File: src/rtl/wb_stage.sv
// Writeback stage: formats load data and drives the registered register-file write port.
// Optional feature macro: WB_MISALIGN_CHECK_EN (adds misalignErr and suppresses misaligned writes).
module wb_stage #(
  parameter int LOAD_LAT = 1
) (
  input  logic        clk,
  input  logic        reset,
  input  logic [31:0] alu,
  input  logic        aluToReg,
  input  logic [4:0]  rd,
  input  logic        doutBValid,
  input  logic [2:0]  loadFunct3,
  input  logic [31:0] doutB,
  output logic        rfWe,
  output logic [4:0]  rfAddr,
  output logic [31:0] rfData,
  output logic        stallOut
`ifdef WB_MISALIGN_CHECK_EN
  ,
  output logic        misalignErr
`endif
);

  // state | meaning
  // IDLE  | pass ALU results through, accept a load
  // WAIT  | load accepted, counting down the memory read latency
  typedef enum logic {IDLE, WAIT} state_t;

  localparam logic [2:0] LAT_START = 3'(LOAD_LAT - 1);

  state_t      state_q, state_d;
  logic [2:0]  count_q, count_d;
  logic [4:0]  rd_q, rd_d;
  logic [2:0]  f3_q, f3_d;
  logic [1:0]  off_q, off_d;
  logic        we_q, we_d;
  logic        rf_we_q, rf_we_d;
  logic [4:0]  rf_addr_q, rf_addr_d;
  logic [31:0] rf_data_q, rf_data_d;
  logic [31:0] load_data;
  logic [7:0]  byte_sel;
  logic [15:0] half_sel;
  logic        misalign;
`ifdef WB_MISALIGN_CHECK_EN
  logic        mis_q, mis_d;
`endif

  always_comb begin
    byte_sel = doutB[7:0];
    case (off_q)
      2'd0: byte_sel = doutB[7:0];
      2'd1: byte_sel = doutB[15:8];
      2'd2: byte_sel = doutB[23:16];
      2'd3: byte_sel = doutB[31:24];
      default: byte_sel = doutB[7:0];
    endcase
    half_sel = off_q[1] ? doutB[31:16] : doutB[15:0];
    case (f3_q)
      3'b000:  load_data = {{24{byte_sel[7]}}, byte_sel};
      3'b100:  load_data = {24'd0, byte_sel};
      3'b001:  load_data = {{16{half_sel[15]}}, half_sel};
      3'b101:  load_data = {16'd0, half_sel};
      default: load_data = doutB;
    endcase
  end

`ifdef WB_MISALIGN_CHECK_EN
  assign misalign = (((f3_q == 3'b001) || (f3_q == 3'b101)) && off_q[0]) ||
                    ((f3_q == 3'b010) && (off_q != 2'd0));
`else
  assign misalign = 1'b0;
`endif

  always_comb begin
    state_d   = state_q;
    count_d   = count_q;
    rd_d      = rd_q;
    f3_d      = f3_q;
    off_d     = off_q;
    we_d      = we_q;
    rf_we_d   = 1'b0;
    rf_addr_d = rf_addr_q;
    rf_data_d = rf_data_q;
`ifdef WB_MISALIGN_CHECK_EN
    mis_d     = 1'b0;
`endif
    case (state_q)
      IDLE: begin
        if (doutBValid) begin
          rd_d    = rd;
          f3_d    = loadFunct3;
          off_d   = alu[1:0];
          we_d    = aluToReg;
          count_d = LAT_START;
          state_d = WAIT;
        end else begin
          rf_we_d   = aluToReg && (rd != 5'd0);
          rf_addr_d = rd;
          rf_data_d = alu;
        end
      end
      WAIT: begin
        if (count_q != 3'd0) begin
          count_d = count_q - 3'd1;
        end else begin
          // doutB is valid on this cycle only; commit the formatted load
          rf_we_d   = we_q && (rd_q != 5'd0) && !misalign;
          rf_addr_d = rd_q;
          rf_data_d = load_data;
`ifdef WB_MISALIGN_CHECK_EN
          mis_d     = misalign;
`endif
          state_d   = IDLE;
        end
      end
      default: state_d = IDLE;
    endcase
  end

  always_ff @(posedge clk or negedge reset) begin
    if (!reset) begin
      state_q   <= IDLE;
      count_q   <= 3'd0;
      rd_q      <= 5'd0;
      f3_q      <= 3'd0;
      off_q     <= 2'd0;
      we_q      <= 1'b0;
      rf_we_q   <= 1'b0;
      rf_addr_q <= 5'd0;
      rf_data_q <= 32'd0;
`ifdef WB_MISALIGN_CHECK_EN
      mis_q     <= 1'b0;
`endif
    end else begin
      state_q   <= state_d;
      count_q   <= count_d;
      rd_q      <= rd_d;
      f3_q      <= f3_d;
      off_q     <= off_d;
      we_q      <= we_d;
      rf_we_q   <= rf_we_d;
      rf_addr_q <= rf_addr_d;
      rf_data_q <= rf_data_d;
`ifdef WB_MISALIGN_CHECK_EN
      mis_q     <= mis_d;
`endif
    end
  end

  assign rfWe     = rf_we_q;
  assign rfAddr   = rf_addr_q;
  assign rfData   = rf_data_q;
  assign stallOut = (state_q == WAIT);
`ifdef WB_MISALIGN_CHECK_EN
  assign misalignErr = mis_q;
`endif

endmodule

File: config.mk
export PLATFORM = ihp-sg13g2
export DESIGN_NAME = wb_stage
export DESIGN_NICKNAME = d
export VERILOG_FILES = /design/src/rtl/wb_stage.sv
export SDC_FILE = /design/constraint.sdc
export NUM_CORES = 1
export LEC_CHECK = 0
export BUFFER_PORTS_ARGS = -buffer_cell sg13g2_buf_4
export CAP_MARGIN = 20
export CORE_AREA = 17 17 145 148
export CTS_BUF_LIST = sg13g2_buf_8 sg13g2_buf_16
export CTS_CLUSTER_DIAMETER = 60
export DETAILED_ROUTE_END_ITERATION = 16
export DIE_AREA = 0 0 162 165
export GPL_ROUTABILITY_DRIVEN = 0
export SYNTH_ARGS = -nofsm -noshare
export SYNTH_HDL_FRONTEND = slang
export SYNTH_SLANG_ARGS = --single-unit
File: constraint.sdc
create_clock -name clk -period 2.2 [get_ports clk]
set_clock_uncertainty 0.15 [all_clocks]
set_input_delay 0.11 -clock clk [delete_from_list [all_inputs] [get_ports clk]]
set_output_delay 0.11 -clock clk [all_outputs]
set_load 0.01 [all_outputs]
==> results.ini, run 1 <==
[finish]
layout_common_cells=114 x buf_4, 64 x o21ai_1, 54 x nand2_1
fill_cells=959
layout-drive-gt1-share_pct=24.81
finish.net_count=591
stdcell_count=516
area_delta_synth_final_pct=42.56
antenna_cells=0
final_common_cell=buf_4

[route]
viasPerCell=6.140
dr_total_vias=3168
wl_um=15070
dr_wl_metal4_um=568
wl_per_cell_um=29.21
antenna_left=0
wl_metal2_um=8223
drtIter0Drc=209
drc=0
firstDrtPassIters=4
route.metal3.wl_um=6279

[pwr]
max-vdd-ir-drop_v=0.006609
powerDensity_nw_per_um2=602.4
leakagePower_nw=590.9

[worst_setup_path]
start_kind=register
cpMaxStageDelayCell=dfrbpq_1
r2r_slack_ns=0.55
path_common_cell=buf_1
crit_path_max_incr_delay_ns=0.26
worstPathArrival_ns=1.54
crit_chain=nand2b_2 > nor3_2 > or2_1 > inv_2 > buf_1 > buf_1 > nand2_1 > a22oi_1
cp-end-kind=register
path_delay_family=simple AND/OR/NAND/NOR gates
worst-endpoint-required_ns=2.09
worst-path-max-fanout=8
path_buf_inv=3
critPathKind=register to register

[clock_tree]
clock_latency_ns=0.18
cts_buffers=9
clk_pin_slew_ns=0.04
clk_path_buf_depth=2
cts_sinks=53
cts_tree=built
cts_setup_buffers=0
clockRootBuffer=buf_8
htreeDepth=3

[synth]
syn_area_per_cell_um2=16.20
synth_top_area_share_pct=46.47
netlist_top_cells_area=dfrbpq_1 46%, o21ai_1 10%, mux2_1 9.4%, nand2_1 7.0%, a221oi_1 3.9%
syn_nets=421
syn-cell-area_um2=5588
ys_ff_latch=53
synth_warnings=1
yosys.area.top_type=dfrbpq_1
yosysSeqAreaShare_pct=46.47
ys_types=26
netlist_instances=345

[die]
io-pin-count=115
start_util_pct=34.06
core-area_um2=16410
fp.dieH_um=165
die-area_um2=26730
core.rowCount=34
nWellTaps=0
fp.dieW_um=162

[global_route]
grt_overflow_total=0
grt_use_total_pct=7.685
antenna_found_initial=0
grt_pass1_wl_um=22610
first_global_vias=3234
grt_max_degree=9

[sta]
hold_slack_ns=0.009518
period_minus_slack_ns=1.648
fmax_ghz=0.6069
drv_fanout=0
setup_viol=0
slew_headroom_pct=87.09
grt_setup_unrepaired=no
hold_violations=0
worstMarginPinSlew_ns=0.3238
finalMaxSlewViolations=0
fin_crit_sh_pct=74.90
setup_tns_ns=0

[place]
port-buffer-count=114
dp_hpwl_um=12260
dp_cells=472

[run_status]
outcome=completed

[min_path]
hp-class=input port to register

[run]
maxCapViolCount=0

-- registers in the layout, summed over array words and instances (netlist names) --
| register | flops |
|---|---|
| count_q | 3 |
| f3_q | 3 |
| off_q | 2 |
| rd_q | 5 |
| rfAddr | 5 |
| rfData | 32 |
| rfWe | 1 |
| stallOut | 1 |
| we_q | 1 |
-- final cells by class --
class | count | area, um^2 | area share [%]
inverter | 12 | 67.13 | 0.8426
timing repair buffer | 188 | 2482 | 31.15
multi-input combinational | 251 | 2593 | 32.54
sequential | 53 | 2596 | 32.59
clock inverter | 3 | 16.33 | 0.2050
clock buffer | 9 | 212.3 | 2.665
-- synthesized netlist by cell type, drive strengths merged --
cell and count:
nand2b 13, nand2 54, and3 1, nor2 4, and2 9, a221oi 15, nand4 8, nor3 4
o21ai 64, buf 29, a22oi 16, dfrbpq 53, a21oi 7, or2 3, inv 12, mux2 29
nor2b 16, nand3 5, nor4 3
-- power by group --
group	internal, mW	switching [mW]
Sequential	1.97	0.202
Combinational	1.02	1.06
Clock	0.305	0.243
-- cells by family after synthesis --
logic type / synth area share (%)
multiplexers: 9.417
buffers and inverters: 7.144
AO/OA/AOI/OAI: 18.53
AND/OR/NAND/NOR: 18.44
flip-flops: 46.47
-- worst register-to-register path, stage delays in order (launching register included) --
cell and delay [ns]:
dfrbpq_1 0.26, nand2b_2 0.10, nor3_2 0.18, or2_1 0.24, inv_2 0.14, buf_1 0.16
buf_1 0.16, nand2_1 0.07, a22oi_1 0.07
-- stage by stage --
step / util, % / cell area (um^2) / power, mW / setup WS, ns
2_1_floorplan: - / 5588 / 3.461 / 0.9542
3_3_place_gp: 43.97 / 7216 / 4.186 / 0.6123
3_5_place_dp: 43.97 / 7216 / 4.231 / 0.5771
4_1_cts: 48.25 / 7918 / 4.820 / 0.5624
5_1_grt: 48.55 / 7967 / 5.093 / 0.3934
6_report: 48.55 / 7967 / 4.799 / 0.5522
-- final timing paths --
check	from	end	cells past startpoint
setup / recovery	stallOut	rfData[29]	8
hold / removal	alu[4]	rfData[4]	3
setup reg to reg	stallOut	rfData[29]	8
hold reg to reg	rfData[8]	rfData[8]	2
max in group asynchronous	reset	rfData[22]	3
min in group asynchronous	reset	rfWe	2
-- layer usage --
metal / track usage (%) / share of wire [%] / vias to the layer above
Metal1: - / - / 1606
Metal2: 20.22 / 55 / 1483
Metal3: 11.24 / 42 / 79
Metal4: 0.4899 / 3.8 / 0
Metal5: 0 / 0 / -
-- timing repair --
action / 4_1_cts / 5_1_grt
resized for setup: 0 / 0
hold buffers: 29 / 3
endpoints found under the hold margin: 30 / 3
No activity file was read; power rests on OpenSTA's default activity.
==> run 2: changes to the inputs <==
==> constraint.sdc (replaced) <==
create_clock -name clk -period 1.7 [get_ports clk]
set_clock_uncertainty 0.15 [all_clocks]
set_input_delay 0.085 -clock clk [delete_from_list [all_inputs] [get_ports clk]]
set_output_delay 0.085 -clock clk [all_outputs]
set_load 0.01 [all_outputs]
==> run 2 against run 1 <==
Critical path depth down 2; largest cell class is now non-clock buffers; sequential power rose by 29%; cell area up 5.1%.
==> results.ini, run 2 (same netlist as run 1, synthesis figures left out) <==
[global_route]
antenna_found_initial=0  ; unchanged
grt_overflow_total=0  ; unchanged
first_global_vias=3337  ; was 3234
grt_use_total_pct=7.851  ; was 7.685%
grt_pass1_wl_um=23390  ; was 22610 um
grt_max_degree=9  ; unchanged

[clock_tree]
cts_buffers=9  ; unchanged
clockRootBuffer=buf_8  ; unchanged
cts_setup_buffers=0  ; unchanged
clk_pin_slew_ns=0.03  ; was 0.04 ns
clk_path_buf_depth=2  ; unchanged
htreeDepth=3  ; unchanged
cts_sinks=53  ; unchanged
clock_latency_ns=0.17  ; was 0.18 ns
cts_tree=built  ; unchanged

[route]
dr_total_vias=3241  ; was 3168
drc=0  ; unchanged
wl_per_cell_um=28.18  ; was 29.21 um
viasPerCell=5.947  ; was 6.140
antenna_left=0  ; unchanged
wl_um=15360  ; was 15070 um
firstDrtPassIters=4  ; unchanged
drtIter0Drc=157  ; was 209

[worst_setup_path]
reg2reg_depth=6  ; was 8
start_kind=register  ; unchanged
r2r_slack_ns=0.17  ; was 0.55 ns
worstPathArrival_ns=1.42  ; was 1.54 ns
worst-endpoint-required_ns=1.59  ; was 2.09 ns
worst-path-max-fanout=7  ; was 8
critPathKind=register to register  ; unchanged
r2r_start=off_q[0]  ; was stallOut
reg2reg_to=rfData[0]  ; was rfData[29]
cp-end-kind=register  ; unchanged

[pwr]
p_seq_share_pct=44.7  ; was 45.3%
max-vdd-ir-drop_v=0.01620  ; was 0.006609 V
switchingPower_mw=1.966  ; was 1.504 mW
clockPowerShare_pct=11.2  ; was 11.4%
p_sw_share_pct=31.25  ; was 31.33%
intPower_mw=4.325  ; was 3.295 mW
powerDensity_nw_per_um2=751.7  ; was 602.4 nW/um^2
leakagePower_nw=575.8  ; was 590.9 nW
combPwrFrac_pct=44.1  ; was 43.3%
power.total_mw=6.292  ; was 4.799 mW

[run_status]
outcome=completed  ; unchanged

[sta]
hold_slack_ns=0.01303  ; was 0.009518 ns
period_minus_slack_ns=1.527  ; was 1.648 ns
fin_crit_sh_pct=89.82  ; was 74.90%
slew_headroom_pct=87.05  ; was 87.09%
worstMarginPinSlew_ns=0.3248  ; was 0.3238 ns
finalMaxSlewViolations=0  ; unchanged
hold_violations=0  ; unchanged
fmax_ghz=0.6549  ; was 0.6069 GHz
setup_tns_ns=0  ; unchanged
grt_setup_unrepaired=no  ; unchanged
setup_ws_ns=0.1730  ; was 0.5522 ns
drv_fanout=0  ; unchanged
setup_viol=0  ; unchanged

[die]
fp.dieW_um=162  ; unchanged
nWellTaps=0  ; unchanged
die-area_um2=26730  ; unchanged
io-pin-count=115  ; unchanged
fp.dieH_um=165  ; unchanged
start_util_pct=34.06  ; unchanged
core-area_um2=16410  ; unchanged
core.rowCount=34  ; unchanged

[min_path]
holdPathStages=3  ; unchanged
holdPathEnd=rfData[31]  ; was rfData[4]
hp-class=input port to register  ; unchanged
hold_start=alu[31]  ; was alu[4]

[place]
port-buffer-count=114  ; unchanged
pre_cts_ws_ns=0.1887  ; was 0.5771 ns
dp_hpwl_um=12170  ; was 12260 um

[finish]
largest_register_ffs=32  ; unchanged
area_delta_synth_final_pct=49.77  ; was 42.56%
layout-drive-gt1-share_pct=24.59  ; was 24.81%
final_common_cell=buf_4  ; unchanged
antenna_cells=0  ; unchanged
finish.net_count=620  ; was 591
layout_common_cells=114 x buf_4, 64 x o21ai_1, 54 x nand2_1  ; unchanged
fill_cells=932  ; was 959

[run]
maxCapViolCount=0  ; unchanged

==> run 2: cell types whose count changed in the layout (fill, tap and decap cells not counted), sizes merged <==
cell / delta
buf: +9
dlygate4sd3: +20
==> run 2: metal layers <==
metal	track usage, %	up-vias	wire length (um)
Metal4	0.08747	0	442
Metal1	-	1671	-
Metal2	21.38	1487	8681
Metal5	0	-	0
Metal3	11.25	83	6232
==> run 2: stage by stage <==
step           utilization [%]  instance area, um^2  instances
2_1_floorplan                -                 5588        345
3_3_place_gp             44.44                 7292        481
3_5_place_dp             44.44                 7292        481
4_1_cts                  51.01                 8370        545
5_1_grt                  51.01                 8370        545
6_report                 51.01                 8370        545
==> run 2: area by class of cell <==
cell class / instances / area (um^2) / share of cell area, %
flip-flops and latches: 53 / 2596 / 31.02
clock buffers: 9 / 212.3 / 2.536
clock inverters: 3 / 16.33 / 0.1951
inverters: 12 / 67.13 / 0.8021
repair buffers: 217 / 2885 / 34.47
multi-input cells: 251 / 2593 / 30.98
==> run 2: how the worst max path moves through the flow <==
| stage | start | to | slack (ns) | cells past startpoint |
|---|---|---|---|---|
| 3_5_place_dp | off_q[0] | rfData[0] | 0.19 | 6 |
| 4_1_cts | off_q[0] | rfData[0] | 0.17 | 6 |
| 6_report | off_q[0] | rfData[0] | 0.17 | 6 |
| 2_1_floorplan | stallOut | rfData[7] | 0.45 | 7 |
| 5_1_grt | off_q[0] | rfData[0] | 0.07 | 6 |
| 3_3_place_gp | off_q[0] | rfData[0] | 0.29 | 6 |
==> run 2: what timing repair did <==
action | CTS | global route
hold buffers | 52 | 0
gates resized for setup | 0 | 0
hold endpoints to repair | 47 | 0
==> run 2: power groups by stage <==
stage                     Clock [mW]  Sequential, mW  Combinational, mW
after global routing           0.774            2.86               3.04
after CTS                      0.724            2.81               2.77
after floorplan                    0            2.82               1.66
after global placement             0            2.81               2.64
after detailed placement           0            2.83               2.69
final                          0.707            2.81               2.77
==> run 2: critical path, stage by stage (launching register included) <==
cell	delay, ns
dfrbpq_1	0.21
nor2b_1	0.30
buf_1	0.27
mux2_1	0.21
o21ai_1	0.09
a221oi_1	0.06
o21ai_1	0.11
==> run 3: changes to the inputs <==
--- a/config.mk
+++ b/config.mk
@@ -7,12 +7,15 @@
 export LEC_CHECK = 0
 export BUFFER_PORTS_ARGS = -buffer_cell sg13g2_buf_4
 export CAP_MARGIN = 20
-export CORE_AREA = 17 17 145 148
+export CELL_PAD_IN_SITES_DETAIL_PLACEMENT = 1
+export CELL_PAD_IN_SITES_GLOBAL_PLACEMENT = 2
+export CORE_AREA = 17 17 151 154
 export CTS_BUF_LIST = sg13g2_buf_8 sg13g2_buf_16
-export CTS_CLUSTER_DIAMETER = 60
+export CTS_CLUSTER_DIAMETER = 40
 export DETAILED_ROUTE_END_ITERATION = 16
-export DIE_AREA = 0 0 162 165
+export DIE_AREA = 0 0 168 171
 export GPL_ROUTABILITY_DRIVEN = 0
+export PLACE_DENSITY_LB_ADDON = 0.1
 export SYNTH_ARGS = -nofsm -noshare
 export SYNTH_HDL_FRONTEND = slang
 export SYNTH_SLANG_ARGS = --single-unit
==> run 3 against run 2 <==
Clock power increased by 2%; first-iteration DRC count decreased by 8.3%; cell count decreased by 1.3%; wire length increased by 3.8%; critical path type is now input port to register; largest cell class unchanged.
==> results.ini, run 3 (same netlist as run 1, synthesis figures left out) <==
[clock_tree]
clk_pin_slew_ns=0.03  ; about the same
clk_path_buf_depth=2  ; unchanged
clockRootBuffer=buf_8  ; unchanged
cts_setup_buffers=0  ; unchanged
post_cts_resized=0  ; unchanged
cts_buffers=9  ; unchanged
clock_latency_ns=0.17  ; about the same
htreeDepth=3  ; unchanged
cts_tree=built  ; unchanged
cts_sinks=53  ; unchanged
hold_buffers=48  ; was 52

[global_route]
grt_max_degree=9  ; unchanged
grt_use_total_pct=7.670  ; was 7.851%
grt_overflow_total=0  ; unchanged
grt_pass1_wl_um=24650  ; was 23390 um
first_global_vias=3485  ; was 3337
antenna_found_initial=0  ; unchanged

[die]
start_util_pct=31.65  ; was 34.06%
nWellTaps=0  ; unchanged
core-area_um2=17650  ; was 16410 um^2
fp.dieW_um=168  ; was 162 um
core.rowCount=35  ; was 34
fp.dieH_um=171  ; was 165 um
die-area_um2=28730  ; was 26730 um^2
io-pin-count=115  ; unchanged

[run_status]
outcome=completed  ; unchanged

[place]
dp_cells=478  ; was 481
place_area_um2=7268  ; was 7292 um^2
dp_hpwl_um=12920  ; was 12170 um
port-buffer-count=114  ; unchanged

[pwr]
powerDensity_nw_per_um2=763.9  ; was 751.7 nW/um^2
power.total_mw=6.326  ; was 6.292 mW
max-vdd-ir-drop_v=0.007832  ; was 0.01620 V
leakagePower_nw=610.6  ; was 575.8 nW

[route]
dr_total_vias=3078  ; was 3241
firstDrtPassIters=4  ; unchanged
drc=0  ; unchanged
wl_per_cell_um=29.64  ; was 28.18 um
drtIter0Drc=144  ; was 157
viasPerCell=5.721  ; was 5.947
wl_um=15950  ; was 15360 um
antenna_left=0  ; unchanged

[finish]
layout-drive-gt1-share_pct=24.72  ; was 24.59%
layout_common_cells=114 x buf_4, 64 x o21ai_1, 54 x nand2_1  ; unchanged
area_delta_synth_final_pct=48.18  ; was 49.77%
finish.net_count=613  ; was 620
final_util_pct=46.91  ; was 51.01%
antenna_cells=0  ; unchanged
largest_register_ffs=32  ; unchanged
stdcell_count=538  ; was 545
final_area_um2=8281  ; was 8370 um^2
final_common_cell=buf_4  ; unchanged

[worst_setup_path]
start_kind=input port  ; was register
r2r_slack_ns=0.21  ; was 0.17 ns
critPathKind=input port to register  ; was register to register
cp-end-kind=register  ; unchanged
worst-endpoint-required_ns=1.60  ; was 1.59 ns
worstPathArrival_ns=1.47  ; was 1.42 ns
worst-path-max-fanout=7  ; unchanged

[sta]
finalMaxSlewViolations=0  ; unchanged
worstMarginPinSlew_ns=0.3482  ; was 0.3248 ns
slew_headroom_pct=86.11  ; was 87.05%
hold_violations=0  ; unchanged
fin_crit_sh_pct=92.62  ; was 89.82%
grt_setup_unrepaired=no  ; unchanged
drv_fanout=0  ; unchanged
period_minus_slack_ns=1.575  ; was 1.527 ns
setup_tns_ns=0  ; unchanged
setup_viol=0  ; unchanged
fmax_ghz=0.6351  ; was 0.6549 GHz

[min_path]
hp-class=input port to register  ; unchanged

[run]
maxCapViolCount=0  ; unchanged

## run 3: layer usage
metal	vias up	GRT usage [%]	routed length, um
Metal5	-	0	0
Metal3	15	12.27	7054
Metal2	1409	19.30	8841
Metal1	1654	-	-
Metal4	0	0	49
## run 3: layout make-up
class / count / area (um^2)
Timing Repair Buffer: 210 / 2796
Clock buffer: 9 / 212.3
Multi-Input combinational cell: 251 / 2593
Inverter: 12 / 67.13
Fill cell: 1193 / 9373
Clock inverter: 3 / 16.33
Sequential cell: 53 / 2596
## run 3: power by group
| group | internal, mW | switching (mW) |
|---|---|---|
| Combinational | 1.38 | 1.43 |
| Sequential | 2.55 | 0.250 |
| Clock | 0.396 | 0.322 |
| Total | 4.32 | 2.01 |
## run 3: final timing paths
kind                              endpoint  cells after the start        from
worst min-delay path             rfData[9]                      3      alu[9]
worst min register to register   rfData[3]                      2   rfData[3]
max in group asynchronous       rfData[17]                      4       reset
min in group asynchronous          rd_q[0]                      2       reset
worst max register to register  rfData[25]                      6    off_q[1]
worst max-delay path            rfData[19]                      8  doutBValid
## run 3: worst max-delay path: stages
cell	delay [ns]
dlygate4sd3_1	0.36
buf_4	0.09
nor2_1	0.14
or2_1	0.21
buf_1	0.20
buf_1	0.21
o21ai_1	0.08
a22oi_1	0.10
## run 3: per-stage QoR
stage,hold WS (ns),worst slack (ns)
floorplan,0.01613,0.4542
global placement,0.1145,0.2689
detailed placement,0.1142,0.2057
CTS,0.0004179,0.1224
global route,0.001081,0.003633
finish,0.006853,0.1254
